## config.mk

```make
export PLATFORM = asap7
export DESIGN_NAME = button_event_arbiter
export DESIGN_NICKNAME = d
export VERILOG_FILES = /design/src/rtl/button_arb_pkg.sv /design/src/rtl/btn_edge_sync.sv /design/src/rtl/button_event_arbiter.sv
export SDC_FILE = /design/constraint.sdc
export NUM_CORES = 1
export LEC_CHECK = 0
export BUFFER_PORTS_ARGS = -buffer_cell BUFx3_ASAP7_75t_R
export CORE_MARGIN = 3
export CORE_UTILIZATION = 57
export CORNER = TC
export DETAILED_ROUTE_END_ITERATION = 8
export PLACE_DENSITY = 0.82
export SLEW_MARGIN = 20
export SYNTH_ARGS = -nofsm -noshare
export SYNTH_HDL_FRONTEND = slang
export SYNTH_SLANG_ARGS = --single-unit
```

## constraint.sdc

```tcl
# times in ps, capacitances in fF
create_clock -name Clk -period 390 [get_ports Clk]
set_clock_uncertainty 10 [all_clocks]
set_input_delay 39 -clock Clk [delete_from_list [all_inputs] [get_ports Clk]]
set_output_delay 39 -clock Clk [all_outputs]
set_load 0.5 [all_outputs]
```

## src/rtl/button_arb_pkg.sv

```systemverilog
// rtl/button_arb_pkg.sv - shared types, defaults and round-robin selector for button_event_arbiter
package button_arb_pkg;

    typedef enum logic [0:0] {
        S_IDLE  = 1'b0,
        S_OFFER = 1'b1
    } state_t;

    localparam int unsigned N_BTN_DEFAULT           = 4;
    localparam int unsigned DEBOUNCE_CYCLES_DEFAULT = 16;
    localparam int unsigned MAX_BTN                 = 16;

    // First set bit of pend searching upward from last+1, wrapping at n.
    function automatic int unsigned rr_next(
        input logic [MAX_BTN-1:0] pend,
        input int unsigned        last,
        input int unsigned        n
    );
        int unsigned sel;
        int unsigned idx;
        logic        found;
        sel   = 0;
        found = 1'b0;
        for (int unsigned k = 1; k <= MAX_BTN; k++) begin
            idx = (last + k) % n;
            if (!found && (k <= n) && pend[idx[3:0]]) begin
                sel   = idx;
                found = 1'b1;
            end
        end
        return sel;
    endfunction

endpackage

```

## src/rtl/btn_edge_sync.sv

```systemverilog
// rtl/btn_edge_sync.sv - per-button synchronizer, optional debounce (BUTTON_ARB_DEBOUNCE_EN), rising-edge press
module btn_edge_sync
    import button_arb_pkg::*;
#(
    parameter int unsigned DEBOUNCE_CYCLES = DEBOUNCE_CYCLES_DEFAULT
) (
    input  logic clk,
    input  logic resetn,
    input  logic btn,
    output logic press
);

    logic sync_q1;
    logic sync_q2;
    logic level;
    logic level_q;

    always_ff @(posedge clk) begin
        if (!resetn) begin
            sync_q1 <= 1'b0;
            sync_q2 <= 1'b0;
        end else begin
            sync_q1 <= btn;
            sync_q2 <= sync_q1;
        end
    end

`ifdef BUTTON_ARB_DEBOUNCE_EN
    localparam int unsigned CW = $clog2(DEBOUNCE_CYCLES + 1);

    logic [CW-1:0] db_cnt;
    logic          db_level;

    // The debounced level follows only after DEBOUNCE_CYCLES consecutive disagreeing samples.
    always_ff @(posedge clk) begin
        if (!resetn) begin
            db_cnt   <= '0;
            db_level <= 1'b0;
        end else if (sync_q2 != db_level) begin
            if (db_cnt == CW'(DEBOUNCE_CYCLES - 1)) begin
                db_level <= sync_q2;
                db_cnt   <= '0;
            end else begin
                db_cnt <= db_cnt + CW'(1);
            end
        end else begin
            db_cnt <= '0;
        end
    end

    assign level = db_level;
`else
    if (DEBOUNCE_CYCLES == 0) begin : g_debounce_len_ignored
    end

    assign level = sync_q2;
`endif

    always_ff @(posedge clk) begin
        if (!resetn) begin
            level_q <= 1'b0;
        end else begin
            level_q <= level;
        end
    end

    assign press = level & ~level_q;

endmodule

```

## src/rtl/button_event_arbiter.sv

```systemverilog
// rtl/button_event_arbiter.sv - latches button presses and offers them round-robin over valid/ready (debounce via BUTTON_ARB_DEBOUNCE_EN)
module button_event_arbiter
    import button_arb_pkg::*;
#(
    parameter  int unsigned N_BTN           = N_BTN_DEFAULT,
    parameter  int unsigned DEBOUNCE_CYCLES = DEBOUNCE_CYCLES_DEFAULT,
    localparam int unsigned IDW             = $clog2(N_BTN)
) (
    input  logic             Clk,
    input  logic             ResetN,
    input  logic [N_BTN-1:0] Btn,
    output logic             EvValid,
    input  logic             EvReady,
    output logic [IDW-1:0]   EvId,
    output logic [N_BTN-1:0] Pending,
    output logic [N_BTN-1:0] Overrun,
    input  logic [N_BTN-1:0] ClrOverrun
);

    state_t           state;
    state_t           state_next;
    logic             load_id;
    logic             grant_done;
    logic [IDW-1:0]   last_grant;
    logic [N_BTN-1:0] press;
    logic [N_BTN-1:0] accept_vec;

    for (genvar i = 0; i < N_BTN; i++) begin : g_btn
        btn_edge_sync #(
            .DEBOUNCE_CYCLES(DEBOUNCE_CYCLES)
        ) u_sync (
            .clk   (Clk),
            .resetn(ResetN),
            .btn   (Btn[i]),
            .press (press[i])
        );
    end

    always_comb begin
        state_next = state;
        load_id    = 1'b0;
        grant_done = 1'b0;
        case (state)
            S_IDLE: begin
                if (|Pending) begin
                    state_next = S_OFFER;
                    load_id    = 1'b1;
                end
            end
            S_OFFER: begin
                if (EvReady) begin
                    state_next = S_IDLE;
                    grant_done = 1'b1;
                end
            end
            default: state_next = S_IDLE;
        endcase
    end

    always_comb begin
        accept_vec = '0;
        if (grant_done) begin
            accept_vec[EvId] = 1'b1;
        end
    end

    // A press landing on the accept cycle re-arms Pending instead of counting as an overrun.
    always_ff @(posedge Clk) begin
        if (!ResetN) begin
            state      <= S_IDLE;
            EvId       <= '0;
            last_grant <= IDW'(N_BTN - 1);
            Pending    <= '0;
            Overrun    <= '0;
        end else begin
            state <= state_next;
            if (load_id) begin
                EvId <= IDW'(rr_next(MAX_BTN'(Pending), 32'(last_grant), N_BTN));
            end
            if (grant_done) begin
                last_grant <= EvId;
            end
            Pending <= (Pending & ~accept_vec) | press;
            Overrun <= (Overrun & ~ClrOverrun) | (press & Pending & ~accept_vec);
        end
    end

    assign EvValid = (state == S_OFFER);

endmodule

```

After elaboration in Yosys (flattened, before gate mapping)
Cells that the tools add are included.

Output and inout port bits: 11. Flip-flop bits (word level): 25. Bits of input ports: 11. Word-level logic and storage cells: 82.

Magnitude comparators: 6. Add/sub/neg operators: 4. Reductions and logical operators: 8. Bitwise operators: 17. Multiplexer cells: 30.

Operators by type and width (count): $lt A2 B5 Y1 const B (4); $mux W1 (19); $and A4 B4 Y4 (4); $bmux W1 S2 (4); $mux W2 (4); $not A4 Y4 (2); $or A4 B4 Y4 (2); $not A1 Y1 (5); $add A2 B1 Y2 const B (2); $add A2 B2 Y2 const B (2); $and A1 B1 Y1 (4); $logic_and A1 B1 Y1 (4); $mux W4 (1); $reduce_or A4 Y1 (1); $logic_not A1 Y1 (3); $lt A2 B3 Y1 const B (1); $demux W1 S2 (1); $ge A2 B1 Y1 const B (1); $pmux W1 S2 (1).

Depth between registers and ports, before layout
Gate-level depths: netlist (run 1).

Depth after elaboration: 19. Gate-level depth with buffers: 5. Mapped depth without buffers: 4.

By module
A second synthesis (run 1) with hierarchy kept.

Cells, all modules: 119. Area total of the unflattened synthesis: 16.125 um^2.

By module, submodules not included: button_event_arbiter (cells an instance 83, times used 1, seq. area each 3.791 um^2, area an instance 9.885 um^2); btn_edge_sync (cells an instance 9, times used 4, seq. area each 0.875 um^2, area an instance 1.560 um^2).

Least setup slack after synthesis (run 1)
OpenSTA, ideal clock, no wires.

Path type: register -> register. Start: register Pending[1]. End: register EvId[1]. Cell stages (with the launch flop): 6. Setup time: 20.1 ps. Path slack: 181.9 ps. Clock period less this slack: 208.1 ps. Required time: 359.9 ps. Arrival time: 178.0 ps. Buffers on the path: 1. Cell sequence: DFFHQNx1 -> BUFx6f -> AND4x2 -> OR2x6 -> AO221x1 -> OA211x2.

Word-level cells in the longest chain between the ends: 18. Elaborated cells between the ends (all ways): 30. Classes of those cells: 23 x mux; 7 x reduce/logical.

Ends and longest elaborated chain: start: declaration (line button_event_arbiter.sv:15) `output logic [N_BTN-1:0] Pending,`; start signal: assignment (line button_event_arbiter.sv:83) `Pending <= (Pending & ~accept_vec) | press;`; $bmux W1 S2 (line button_arb_pkg.sv:26) `if (!found && (k <= n) && pend[idx[3:0]]) begin`; $mux W1 (not written as such) (line button_arb_pkg.sv:26); $mux W1 (line button_arb_pkg.sv:26); $mux W1 (line button_event_arbiter.sv:77) `if (load_id) begin`; $mux W1 (line button_event_arbiter.sv:69) `if (!ResetN) begin`; $logic_not A1 Y1 (line button_arb_pkg.sv:26); $logic_and A1 B1 Y1 (line button_arb_pkg.sv:26); $mux W1 (line button_arb_pkg.sv:26); (+2 left out); $logic_not A1 Y1 (line button_arb_pkg.sv:26); $logic_and A1 B1 Y1 (line button_arb_pkg.sv:26); $mux W1 (line button_arb_pkg.sv:26); $mux W1 (line button_event_arbiter.sv:77); $mux W1 (line button_event_arbiter.sv:69); $logic_not A1 Y1 (line button_arb_pkg.sv:26); $logic_and A1 B1 Y1 (line button_arb_pkg.sv:26); $mux W2 (line button_arb_pkg.sv:26); end signal: assignment (line button_event_arbiter.sv:78) `EvId <= IDW'(rr_next(MAX_BTN'(Pending), 32'(last_grant), N_BTN));`; end: declaration (line button_event_arbiter.sv:14) `output logic [IDW-1:0] EvId,`.

Several ways; a longest one is shown, not always the timed one. The select of a mux whose other input is x is not followed. A chain may end at the register's enable or synchronous reset.

Worst setup path in the final report (run 1)
Start: register Pending[2]. End: output Pending[2].

No word-level cell between the ends.

==> impl_results.rst, run 1 <==
.. list-table::
   :header-rows: 1

   * - Metric
     - Value
   * - Biggest area contributors in the synthesized netlist
     - DFFHQNx1_ASAP7_75t_R (48%), OA21x2_ASAP7_75t_R (8.1%), AND2x2_ASAP7_75t_R (6.4%)
   * - Number of cells in the finished layout apart from fillers
     - roughly 180
   * - Floorplan die width
     - 11.1 µm
   * - Num Clock Sinks
     - 25
   * - Commonest cells after routing, fill and taps aside
     - DFFHQNx1_ASAP7_75t_R (25), BUFx3_ASAP7_75t_R (21), INVx1_ASAP7_75t_R (17)
   * - Most frequent standard cell in the layout excluding fill and tap cells
     - DFFHQNx1_ASAP7_75t_R
   * - Critical path launch point type
     - flip-flop
   * - Effective utilization at floorplan
     - between 60% and 70%
   * - Synth Cell Area
     - between 15 and 20 µm²
   * - Share of the yosys chip area belonging to registers
     - between 40% and 50%
   * - Net Sw Frac
     - 25.3%
   * - Routed wire length per instance
     - 1.57 µm
   * - Maximum number of pins on one net before global-route repair
     - 17
   * - Part of the power in registers
     - a little under three fifths
   * - Placed insts
     - 168
   * - Global routing usage on M4
     - 2.39%
   * - Final standard cell utilization of the core
     - 75.8%
   * - Result of the run
     - completed
   * - Number of library cell types mapped by synthesis
     - 22
   * - Antenna-violating nets left
     - 0
   * - Area growth from synthesis to final layout
     - 23.8%
   * - Largest voltage drop on the vdd net
     - 0.00338 V
   * - Post-detailed-route DRC marker count
     - 0
   * - Clk slew on worst S/H paths
     - 43 ps
   * - Clock tree buffer depth
     - 2
   * - Post-CTS repair timing setup buffer count
     - 0
   * - GRT Resource Usage Total
     - ~3%
   * - Yosys Warn Count
     - 1
   * - Critical Path Source
     - Pending[2]$_SDFF_PN0_
   * - H-tree Lvls
     - 1
   * - Critical path data required time
     - 341 ps
   * - Clock latency at the later pin of the worst-skew pair
     - just over 50 ps
   * - Number of failing setup endpoints in the final timing report
     - 0
   * - Clock tree root driver cell
     - BUFx2_ASAP7_75t_R
   * - Power per unit of standard cell area
     - 8220 mW/mm²
   * - Synth Register Bits
     - 25
   * - Global-route wire length before repair
     - 464 µm
   * - Global route total overflow
     - 0
   * - Tcrit/Tclk final
     - 61.1%
   * - Largest area contributor in the netlist
     - DFFHQNx1_ASAP7_75t_R
   * - Reg-to-reg slack, setup
     - 173 ps
   * - Count of mapped cells out of synthesis
     - 114
   * - Avg Inst Size Synth
     - 0.133 µm²
   * - Core region area
     - 24.7 µm²
   * - # fillers
     - about 110
   * - Cell Int Power
     - 0.000115 W
   * - Global Route M3 Usage
     - 5.85%
   * - Clock power frac
     - ~27%
   * - Number of instances resized during post-cts repair
     - 0
   * - Count of pins on the block boundary
     - 22
   * - Number of failing hold endpoints at the final stage
     - 0
   * - Fmax
     - 4.19 GHz
   * - Total net switching power
     - roughly 0.000039 W
   * - Number of global-route vias before repair
     - 1004
   * - Arrival @ worst endpoint
     - approximately 190 ps
   * - Vias after detailed routing
     - 1037
   * - Final period demand of the worst path
     - 238 ps
   * - MaxCap Viol Count
     - 0
   * - Post-detailed-placement half-perimeter wirelength
     - 234 µm
   * - Overall die height
     - between 10 and 15 µm
   * - Std-Cell Rows
     - 18
   * - Die area
     - 124 µm²
   * - Total clock buffers created by CTS
     - 3
   * - Max-Slew Margin vs Limit
     - between 60% and 70%
   * - Setup TNS
     - 0 ps
   * - Tightest Pin Transition
     - 97.6 ps
   * - CP max FO
     - 7
   * - Layer with the highest usage
     - M3
   * - Portion of total power attributed to combinational logic
     - 17.8%
   * - Category of the worst setup path capture point
     - output port
   * - Reported leakage power
     - around 17 nW
   * - Reg-to-Reg End
     - EvId[1]$_SDFFE_PN0P_
   * - Worst min path class
     - primary input to flip-flop
   * - Critical Path End
     - Pending[2]
   * - M2 track utilization from global routing
     - 5.00%
   * - Number of port buffers
     - 21
   * - Placer Congestion
     - 0.461
   * - Number of cells on the worst reg-to-reg path
     - 4
   * - Setup repair after global routing missed its margin
     - false
   * - Number of nets in the synthesized netlist
     - approximately 130
   * - Clock tree from TritonCTS
     - done
   * - Final Routed Wirelength
     - 285 µm
   * - Diodes inserted
     - 0
   * - Launch instance of the worst register-to-register path
     - Pending[1]$_SDFF_PN0_
   * - Violation count after the first detailed-route iteration
     - 13
   * - Count of hold buffers inserted by post-cts repair
     - 8
   * - Share of final-layout standard cells stronger than drive strength 1
     - 48.3%
   * - Final Max Tran Viols
     - 0
   * - Classification of the worst setup path
     - flip-flop to output port
   * - First-pass detailed-route iteration total
     - 2
   * - Share of Yosys cell area claimed by the top area cell type
     - 48.3%
   * - Ratio of routed vias to standard cells
     - 5.73
   * - Nets@finish
     - 157
[logic make-up (layout without fill, tap and decap cells)]
logic type      after synthesis  count (layout)  synth area share, %
flops                        25              25                 48.3
simple gates                 36              36                 21.8
buf+inv                      22              53                 8.11
compound gates               31              31                 21.8
[cells in the mapped netlist, drive strengths merged]
library cell  count
DFFHQN           25
INV              19
OA21             12
AND2             11
NOR2             10
AO21              8
OA211             6
NAND2             4
BUF               3
OR2               3
OR3               3
AND3              2
AND4              2
AOI21             2
AO221             1
AOI22             1
OA22              1
OR4               1
[sequential cells by signal (all words and copies together), names as in the netlist]
| signal | flops |
|---|---|
| Pending | 4 |
| EvValid | 1 |
| Overrun | 4 |
| last_grant | 2 |
| g_btn.u_sync.level_q | 4 |
| g_btn.u_sync.sync_q1 | 4 |
| EvId | 2 |
| g_btn.u_sync.level | 4 |
[final cells by class]
| type | instances | area (µm²) | share of cell area, % |
|---|---|---|---|
| clock buffers | 4 | 0.423 | 2.26 |
| inverters | 19 | 0.860 | 4.60 |
| multi-input cells | 67 | 6.59 | 35.2 |
| flip-flops and latches | 25 | 7.29 | 39.0 |
| well taps | 36 | 1.05 | 5.61 |
| repair buffers | 30 | 2.49 | 13.3 |
[worst min-delay path by stage]
stage / start / to / slack, ps / depth (start not counted)
after floorplan: Btn[0] / g_btn[0].u_sync.sync_q1$_SDFF_PN0_ / 35 / 1
after global placement: g_btn[3].u_sync.sync_q1$_SDFF_PN0_ / g_btn[3].u_sync.level$_SDFF_PN0_ / 39 / 1
after detailed placement: g_btn[0].u_sync.sync_q1$_SDFF_PN0_ / g_btn[0].u_sync.level$_SDFF_PN0_ / 40 / 1
after CTS: ClrOverrun[1] / Overrun[1]$_SDFF_PN0_ / 0.4 / 3
after global routing: ResetN / Pending[2]$_SDFF_PN0_ / 0.1 / 2
final: ResetN / Pending[2]$_SDFF_PN0_ / 4 / 2
[layer usage]
layer / up-vias / routed length (µm)
M2: 542 / 90
M4: 16 / 36
M1: 433 / -
M5: 0 / 19
M6: 0 / 0
M7: - / 0
M3: 46 / 139
[through the flow]
| step | area, µm² | hold slack (ps) | worst slack [ps] | power (W) |
|---|---|---|---|---|
| 2_1_floorplan | 15.1 | 35.0 | 182 | 0.000107 |
| 5_1_grt | 18.7 | 0.122 | 143 | 0.000158 |
| 4_1_cts | 18.6 | 0.354 | 150 | 0.000154 |
| 3_5_place_dp | 17.6 | 39.7 | 171 | 0.000114 |
| 6_report | 18.7 | 4.02 | 152 | 0.000154 |
| 3_3_place_gp | 17.6 | 38.9 | 176 | 0.000114 |
[power by group through the flow]
stage | logic, W | clock network [W] | registers (W)
floorplan | 0.0000198 | 0 | 0.0000871
global placement | 0.0000256 | 0 | 0.0000882
detailed placement | 0.0000261 | 0 | 0.0000882
CTS | 0.0000275 | 0.0000417 | 0.0000848
global route | 0.0000289 | 0.0000440 | 0.0000851
finish | 0.0000274 | 0.0000416 | 0.0000848
[worst max-delay path: stages (launching register included)]
cell and delay, ps:
DFFHQNx1_ASAP7_75t_R 80, INVx1_ASAP7_75t_R 34, BUFx3_ASAP7_75t_R 25
No activity file was read; power rests on OpenSTA's default activity.
==> inputs of run 2 (changes only) <==
- CORE_UTILIZATION: 57 -> 54
- PLACE_DENSITY: 0.82 -> 0.78
- clock period: 390 -> 221 ps (I/O delays scaled with it)
==> run 2 against run 1 <==
First-iteration DRC count is 69% higher. Critical path depth is 3 higher. Global-route usage is 0.10 points higher. Die area is 2.5% higher. Clock power is 77% higher. Largest cell class unchanged.
==> impl_results.rst, run 2 (synthesized netlist as in run 1, its figures left out) <==
.. list-table::
   :header-rows: 1

   * - Metric
     - Value
   * - Number of global-route vias before repair
     - 1117 (was 1004)
   * - Clock power frac
     - 26.2% (was 27.0%)
   * - H-tree Lvls
     - 1 (unchanged)
   * - Total clock buffers created by CTS
     - 3 (unchanged)
   * - Clock tree root driver cell
     - BUFx2_ASAP7_75t_R (unchanged)
   * - Reported leakage power
     - 19.8 nW (was 17.3 nW)
   * - Number of gates on the worst path with buffers counted
     - 5 (was 2)
   * - Ratio of routed vias to standard cells
     - 5.57 (was 5.73)
   * - Most frequent standard cell in the layout excluding fill and tap cells
     - BUFx2_ASAP7_75t_R (was DFFHQNx1_ASAP7_75t_R)
   * - Clock tree from TritonCTS
     - done (unchanged)
   * - Number of failing hold endpoints at the final stage
     - 0 (unchanged)
   * - Max-Slew Margin vs Limit
     - 83.7% (was 69.5%)
   * - Final period demand of the worst path
     - between 200 and 250 ps
   * - Setup slack of the critical path after layout
     - 3.00 ps (was 152 ps)
   * - Post-detailed-route DRC marker count
     - 0 (unchanged)
   * - Commonest cells after routing, fill and taps aside
     - BUFx2_ASAP7_75t_R (29), BUFx3_ASAP7_75t_R (28), DFFHQNx1_ASAP7_75t_R (25) (was DFFHQNx1_ASAP7_75t_R (25), BUFx3_ASAP7_75t_R (21), INVx1_ASAP7_75t_R (17))
   * - Diodes inserted
     - 0 (unchanged)
   * - Maximum number of pins on one net before global-route repair
     - 17 (unchanged)
   * - Share of final-layout standard cells stronger than drive strength 1
     - 56.2% (was 48.3%)
   * - Portion of total power attributed to combinational logic
     - 21.0% (was 17.8%)
   * - Cell Int Power
     - 0.000210 W (was 0.000115 W)
   * - Reg-to-reg slack, setup
     - 3 ps (was 173 ps)
   * - Overall die height
     - 11.3 µm (was 11.1 µm)
   * - Delay of the slowest cell on the worst path
     - 64 ps (was 80 ps)
   * - Category of the worst setup path capture point
     - flip-flop (was output port)
   * - Fmax
     - 4.59 GHz
   * - Tightest Pin Transition
     - 52.3 ps (was 97.6 ps)
   * - Place WS
     - 8.19 ps (was 171 ps)
   * - Buffer and inverter count on the worst path
     - 1 (was 2)
   * - Dpl cell area
     - 18.1 µm² (was 17.6 µm²)
   * - Global route total overflow
     - 0 (unchanged)
   * - Final Routed Wirelength
     - 306 µm (was 285 µm)
   * - List of cells traversed by the critical path
     - BUFx3 -> AND4x2 -> OR2x6 -> AO221x1 -> OA211x2 (was INVx1 -> BUFx3)
   * - Total Power
     - 0.000281 W (was 0.000154 W)
   * - Violation count after the first detailed-route iteration
     - 22 (was 13)
   * - Final Max Tran Viols
     - 0 (unchanged)
   * - Std-Cell Rows
     - 18 (unchanged)
   * - Placer Congestion
     - 0.472 (was 0.461)
   * - Number of cells on the worst reg-to-reg path
     - 5 (was 4)
   * - Beginning of the worst hold path
     - ResetN (unchanged)
   * - Tcrit/Tclk final
     - 98.6%
   * - # fillers
     - 106 (was 112)
   * - Post-detailed-placement half-perimeter wirelength
     - 239 µm (was 234 µm)
   * - Total net switching power
     - 0.0000711 W (was 0.0000389 W)
   * - Power per unit of standard cell area
     - 13600 mW/mm² (was 8220 mW/mm²)
   * - Result of the run
     - completed (unchanged)
   * - Core region area
     - 25.5 µm² (was 24.7 µm²)
   * - Area growth from synthesis to final layout
     - 36.2% (was 23.8%)
   * - Die area
     - 127 µm² (was 124 µm²)
   * - First-pass detailed-route iteration total
     - 2 (unchanged)
   * - Effective utilization at floorplan
     - 59.3% (was 61.2%)
   * - Vias after detailed routing
     - 1141 (was 1037)
   * - Critical path data required time
     - 250 ps (was 341 ps)
   * - Reg-to-Reg End
     - EvId[1]$_SDFFE_PN0P_ (unchanged)
   * - Arrival @ worst endpoint
     - 247 ps (was 189 ps)
   * - GRT Resource Usage Total
     - 3.06% (was 2.96%)
   * - Classification of the worst setup path
     - flip-flop to flip-flop (was flip-flop to output port)
   * - Finished Cell Area
     - 20.6 µm² (was 18.7 µm²)
   * - Worst min path class
     - primary input to flip-flop (unchanged)
   * - Setup TNS
     - 0 ps (unchanged)
   * - Number of port buffers
     - 21 (unchanged)
   * - Clk slew on worst S/H paths
     - 44 ps (was 43 ps)
   * - MaxCap Viol Count
     - 0 (unchanged)
   * - Net Sw Frac
     - 25.3% (about the same)
   * - CP max FO
     - 4 (was 7)
   * - Num Clock Sinks
     - 25 (unchanged)
   * - Global-route wire length before repair
     - 491 µm (was 464 µm)
   * - Nets@finish
     - 181 (was 157)
   * - Number of failing setup endpoints in the final timing report
     - 0 (unchanged)
   * - Largest voltage drop on the vdd net
     - 0.00830 V (was 0.00338 V)
   * - Antenna-violating nets left
     - 0 (unchanged)
   * - Slowest stage cell on the critical path
     - DFFHQNx1_ASAP7_75t_R (unchanged)
   * - Endpoint with the worst hold slack
     - Pending[3]$_SDFF_PN0_ (was Pending[2]$_SDFF_PN0_)
   * - Kind of cell with the highest combined delay on the critical path
     - flip-flops (unchanged)
   * - Routed wire length per instance
     - 1.49 µm (was 1.57 µm)
   * - Part of the power in registers
     - 52.8% (was 55.2%)
   * - Clock latency at the later pin of the worst-skew pair
     - 51 ps (was 50 ps)
   * - Launch instance of the worst register-to-register path
     - Pending[2]$_SDFF_PN0_ (was Pending[1]$_SDFF_PN0_)
   * - Floorplan die width
     - 11.3 µm (was 11.1 µm)
   * - Setup repair after global routing missed its margin
     - false (unchanged)
   * - Critical path launch point type
     - flip-flop (unchanged)
   * - Clock tree buffer depth
     - 2 (unchanged)
   * - Instance count along the most critical hold path
     - 3 (was 2)
   * - Count of pins on the block boundary
     - 22 (unchanged)
==> run 2: cell types whose count changed in the layout (fill, tap and decap cells not counted), sizes merged <==
cell,before,now
BUF,34,58
==> run 2: how the worst max path moves through the flow <==
stage                          start                   end
6_report       Pending[2]$_SDFF_PN0_  EvId[1]$_SDFFE_PN0P_
5_1_grt        Pending[2]$_SDFF_PN0_  EvId[1]$_SDFFE_PN0P_
4_1_cts        Pending[2]$_SDFF_PN0_  EvId[1]$_SDFFE_PN0P_
3_5_place_dp   Pending[0]$_SDFF_PN0_  EvId[1]$_SDFFE_PN0P_
3_3_place_gp   Pending[0]$_SDFF_PN0_  EvId[1]$_SDFFE_PN0P_
2_1_floorplan  Pending[1]$_SDFF_PN0_  EvId[1]$_SDFFE_PN0P_
==> run 2: per-layer routing <==
metal,GRT usage (%),vias up,wire length (µm)
M1,-,481,-
M2,4.89,584,99
M3,6.54,59,153
M4,2.11,17,34
M5,1.38,0,19
M6,0,0,0
M7,0,-,0
==> run 2: power by group through the flow <==
stage | logic [W] | registers, W | clock network, W
2_1_floorplan | 0.0000349 | 0.000154 | 0
3_3_place_gp | 0.0000496 | 0.000154 | 0
3_5_place_dp | 0.0000503 | 0.000154 | 0
4_1_cts | 0.0000579 | 0.000148 | 0.0000739
5_1_grt | 0.0000618 | 0.000149 | 0.0000777
6_report | 0.0000588 | 0.000148 | 0.0000737
==> run 2: stage by stage <==
| step | hold slack (ps) | util [%] | cells |
|---|---|---|---|
| 6_report | 1.82 | 80.8 | 205 |
| 5_1_grt | 1.43 | 80.8 | 205 |
| 4_1_cts | 1.04 | 80.4 | 204 |
| 3_5_place_dp | 33.6 | 71.0 | 173 |
| 3_3_place_gp | 33.7 | 71.0 | 173 |
| 2_1_floorplan | 18.1 | - | 114 |
==> run 2: tightest hold or removal path, cell delays in order <==
cell                delay [ps]
BUFx2_ASAP7_75t_R           15
BUFx3_ASAP7_75t_R           26
OA21x2_ASAP7_75t_R          21
==> run 2: layout make-up <==
| class | instances | area (µm²) | area share (%) |
|---|---|---|---|
| clock buffer | 4 | 0.423 | 2.06 |
| multi-input combinational | 67 | 6.59 | 32.0 |
| tap | 36 | 1.05 | 5.10 |
| timing repair buffer | 54 | 4.34 | 21.1 |
| sequential | 25 | 7.29 | 35.4 |
| inverter | 19 | 0.875 | 4.25 |
==> run 2: repair_timing <==
| action | in CTS | in global routing |
|---|---|---|
| resized for setup | 0 | 1 |
| hold buffers | 26 | 0 |
| hold endpoints to repair | 17 | 0 |
| setup endpoints to repair | 1 | 2 |
| setup buffers | 1 | 1 |
==> inputs of run 3 (changes only) <==
- BUFFER_PORTS_ARGS: -buffer_cell BUFx3_ASAP7_75t_R -> -buffer_cell BUFx2_ASAP7_75t_R
==> run 3 against run 2 <==
Non-clock buffer count is 2 higher. Utilization is 0.80 points lower. Sequential share of layout area is 0.43 points higher. Cell count is 0.98% higher. Worst hold slack better by 6.7 ps.
==> impl_results.rst, run 3 (synthesized netlist as in run 1, its figures left out) <==
.. list-table::
   :header-rows: 1

   * - Metric
     - Value
   * - Most frequent standard cell in the layout excluding fill and tap cells
     - BUFx2_ASAP7_75t_R (unchanged)
   * - Overall die height
     - 11.3 µm (unchanged)
   * - Number of failing hold endpoints at the final stage
     - 0 (unchanged)
   * - Category of the worst setup path capture point
     - flip-flop (unchanged)
   * - Area occupied by registers
     - 7.30 µm² (was 7.29 µm²)
   * - Multi-input logic area
     - 6.59 µm² (unchanged)
   * - Tcrit/Tclk final
     - 97.7% (was 98.6%)
   * - Critical path data required time
     - 258 ps (was 250 ps)
   * - Setup repair after global routing missed its margin
     - false (unchanged)
   * - Power per unit of standard cell area
     - 13200 mW/mm² (was 13600 mW/mm²)
   * - Final period demand of the worst path
     - 216 ps (was 218 ps)
   * - MaxCap Viol Count
     - 0 (unchanged)
   * - Number of failing setup endpoints in the final timing report
     - 0 (unchanged)
   * - Diodes inserted
     - 0 (unchanged)
   * - Maximum number of pins on one net before global-route repair
     - 17 (unchanged)
   * - Final Max Tran Viols
     - 0 (unchanged)
   * - # fillers
     - 131 (was 106)
   * - Reg-to-reg slack, setup
     - 5 ps (was 3 ps)
   * - Tightest Pin Transition
     - 57.8 ps (was 52.3 ps)
   * - Global-route wire length before repair
     - 494 µm (was 491 µm)
   * - Area growth from synthesis to final layout
     - 34.8% (was 36.2%)
   * - Ratio of routed vias to standard cells
     - 5.41 (was 5.57)
   * - Max-Slew Margin vs Limit
     - 81.9% (was 83.7%)
   * - Share of final-layout standard cells stronger than drive strength 1
     - 57.3% (was 56.2%)
   * - Clock latency at the later pin of the worst-skew pair
     - 53 ps (was 51 ps)
   * - Clock tree from TritonCTS
     - done (unchanged)
   * - Num Clock Sinks
     - 25 (unchanged)
   * - Largest voltage drop on the vdd net
     - 0.00648 V (was 0.00830 V)
   * - Clock tree buffer depth
     - 2 (unchanged)
   * - Hold Worst Slack
     - 8.50 ps (was 1.82 ps)
   * - Total clock buffers created by CTS
     - 3 (unchanged)
   * - Arrival @ worst endpoint
     - 253 ps (was 247 ps)
   * - Finished Cell Area
     - 20.4 µm² (was 20.6 µm²)
   * - Worst min path class
     - primary input to flip-flop (unchanged)
   * - Core region area
     - 25.5 µm² (unchanged)
   * - Placer Congestion
     - 0.453 (was 0.472)
   * - Critical path launch point type
     - flip-flop (unchanged)
   * - Floorplan die width
     - 11.3 µm (unchanged)
   * - Number of port buffers
     - 21 (unchanged)
   * - Effective utilization at floorplan
     - 59.3% (unchanged)
   * - Instance count along the most critical hold path
     - 5 (was 3)
   * - Highest layer used for signal routing
     - M5 (unchanged)
   * - Number of cells on the worst reg-to-reg path
     - 5 (unchanged)
   * - Setup TNS
     - 0 ps (unchanged)
   * - Final standard cell utilization of the core
     - 80.0% (was 80.8%)
   * - Global route total overflow
     - 0 (unchanged)
   * - Routed wire length per instance
     - 1.49 µm (about the same)
   * - Clock tree root driver cell
     - BUFx2_ASAP7_75t_R (unchanged)
   * - First-pass detailed-route iteration total
     - 3 (was 2)
   * - Nets@finish
     - 183 (was 181)
   * - Result of the run
     - completed (unchanged)
   * - GRT Resource Usage Total
     - 3.07% (was 3.06%)
   * - Routed wire length on M3
     - 160 µm (was 153 µm)
   * - Dpl cell area
     - 17.7 µm² (was 18.1 µm²)
   * - Vias after detailed routing
     - 1120 (was 1141)
   * - M4 wirelength from detailed routing
     - 35 µm (was 34 µm)
   * - Number of global-route vias before repair
     - 1106 (was 1117)
   * - Reported leakage power
     - 19.1 nW (was 19.8 nW)
   * - Classification of the worst setup path
     - flip-flop to flip-flop (unchanged)
   * - Die area
     - 127 µm² (unchanged)
   * - H-tree Lvls
     - 1 (unchanged)
   * - Fmax
     - 4.63 GHz (was 4.59 GHz)
   * - Post-detailed-route DRC marker count
     - 0 (unchanged)
   * - Count of pins on the block boundary
     - 22 (unchanged)
   * - Std-Cell Rows
     - 18 (unchanged)
   * - M2 WL
     - 98 µm (was 99 µm)
   * - Antenna-violating nets left
     - 0 (unchanged)
   * - Post-detailed-placement half-perimeter wirelength
     - 228 µm (was 239 µm)
   * - Commonest cells after routing, fill and taps aside
     - BUFx2_ASAP7_75t_R (50), DFFHQNx1_ASAP7_75t_R (24), INVx1_ASAP7_75t_R (16) (was BUFx2_ASAP7_75t_R (29), BUFx3_ASAP7_75t_R (28), DFFHQNx1_ASAP7_75t_R (25))
   * - Final Routed Wirelength
     - 309 µm (was 306 µm)
   * - CP max FO
     - 4 (unchanged)
   * - Clk slew on worst S/H paths
     - 48 ps (was 44 ps)
   * - Violation count after the first detailed-route iteration
     - 29 (was 22)
[run 3: critical path, stage by stage, from the launching register on]
cell                  delay [ps]
DFFHQNx1_ASAP7_75t_R          66
BUFx3_ASAP7_75t_R             24
AND4x2_ASAP7_75t_R            39
OR2x6_ASAP7_75t_R             26
AO221x1_ASAP7_75t_R           20
OA211x2_ASAP7_75t_R           26
[run 3: what timing repair did]
item,4_1_cts,5_1_grt
gates cloned,0,0
pin swaps,0,0
setup endpoints to repair,2,4
resized for setup,1,1
hold buffers,26,0
endpoints found under the hold margin,17,0
setup buffers,2,3
[run 3: power breakdown]
part           internal (W)  switching [W]  leakage, nW
Sequential         0.000142     0.00000569         5.63
Combinational     0.0000326      0.0000245         13.2
Clock             0.0000176      0.0000459        0.358
Total              0.000192      0.0000761         19.1
[run 3: area by class of cell]
| class | instances | area share (%) |
|---|---|---|
| Timing Repair Buffer | 56 | 20.7 |
| Sequential cell | 25 | 35.9 |
| Tap cell | 36 | 5.15 |
| Inverter | 19 | 4.29 |
| Multi-Input combinational cell | 67 | 32.4 |
| Clock inverter | 1 | 0.573 |
| Clock buffer | 3 | 1.07 |
[run 3: worst paths after layout]
| check | start | end |
|---|---|---|
| setup / recovery | Pending[2]$_SDFF_PN0_ | EvId[1]$_SDFFE_PN0P_ |
| hold / removal | ClrOverrun[0] | Overrun[0]$_SDFF_PN0_ |
| setup reg to reg | Pending[2]$_SDFF_PN0_ | EvId[1]$_SDFFE_PN0P_ |
| hold reg to reg | g_btn[3].u_sync.sync_q1$_SDFF_PN0_ | g_btn[3].u_sync.level$_SDFF_PN0_ |
[run 3: through the flow]
step | total power (W) | setup slack, ps | instances
3_3_place_gp | 0.000200 | 11.3 | 172
3_5_place_dp | 0.000201 | 7.01 | 172
5_1_grt | 0.000276 | 1.76 | 207
2_1_floorplan | 0.000189 | 12.9 | 114
6_report | 0.000268 | 5.11 | 207
4_1_cts | 0.000267 | 1.22 | 204
[run 3: routing by layer]
layer	up-vias	GRT usage, %
M7	-	0
M6	0	0
M5	0	0.901
M4	17	2.33
M3	38	6.57
M2	580	5.09
M1	485	-
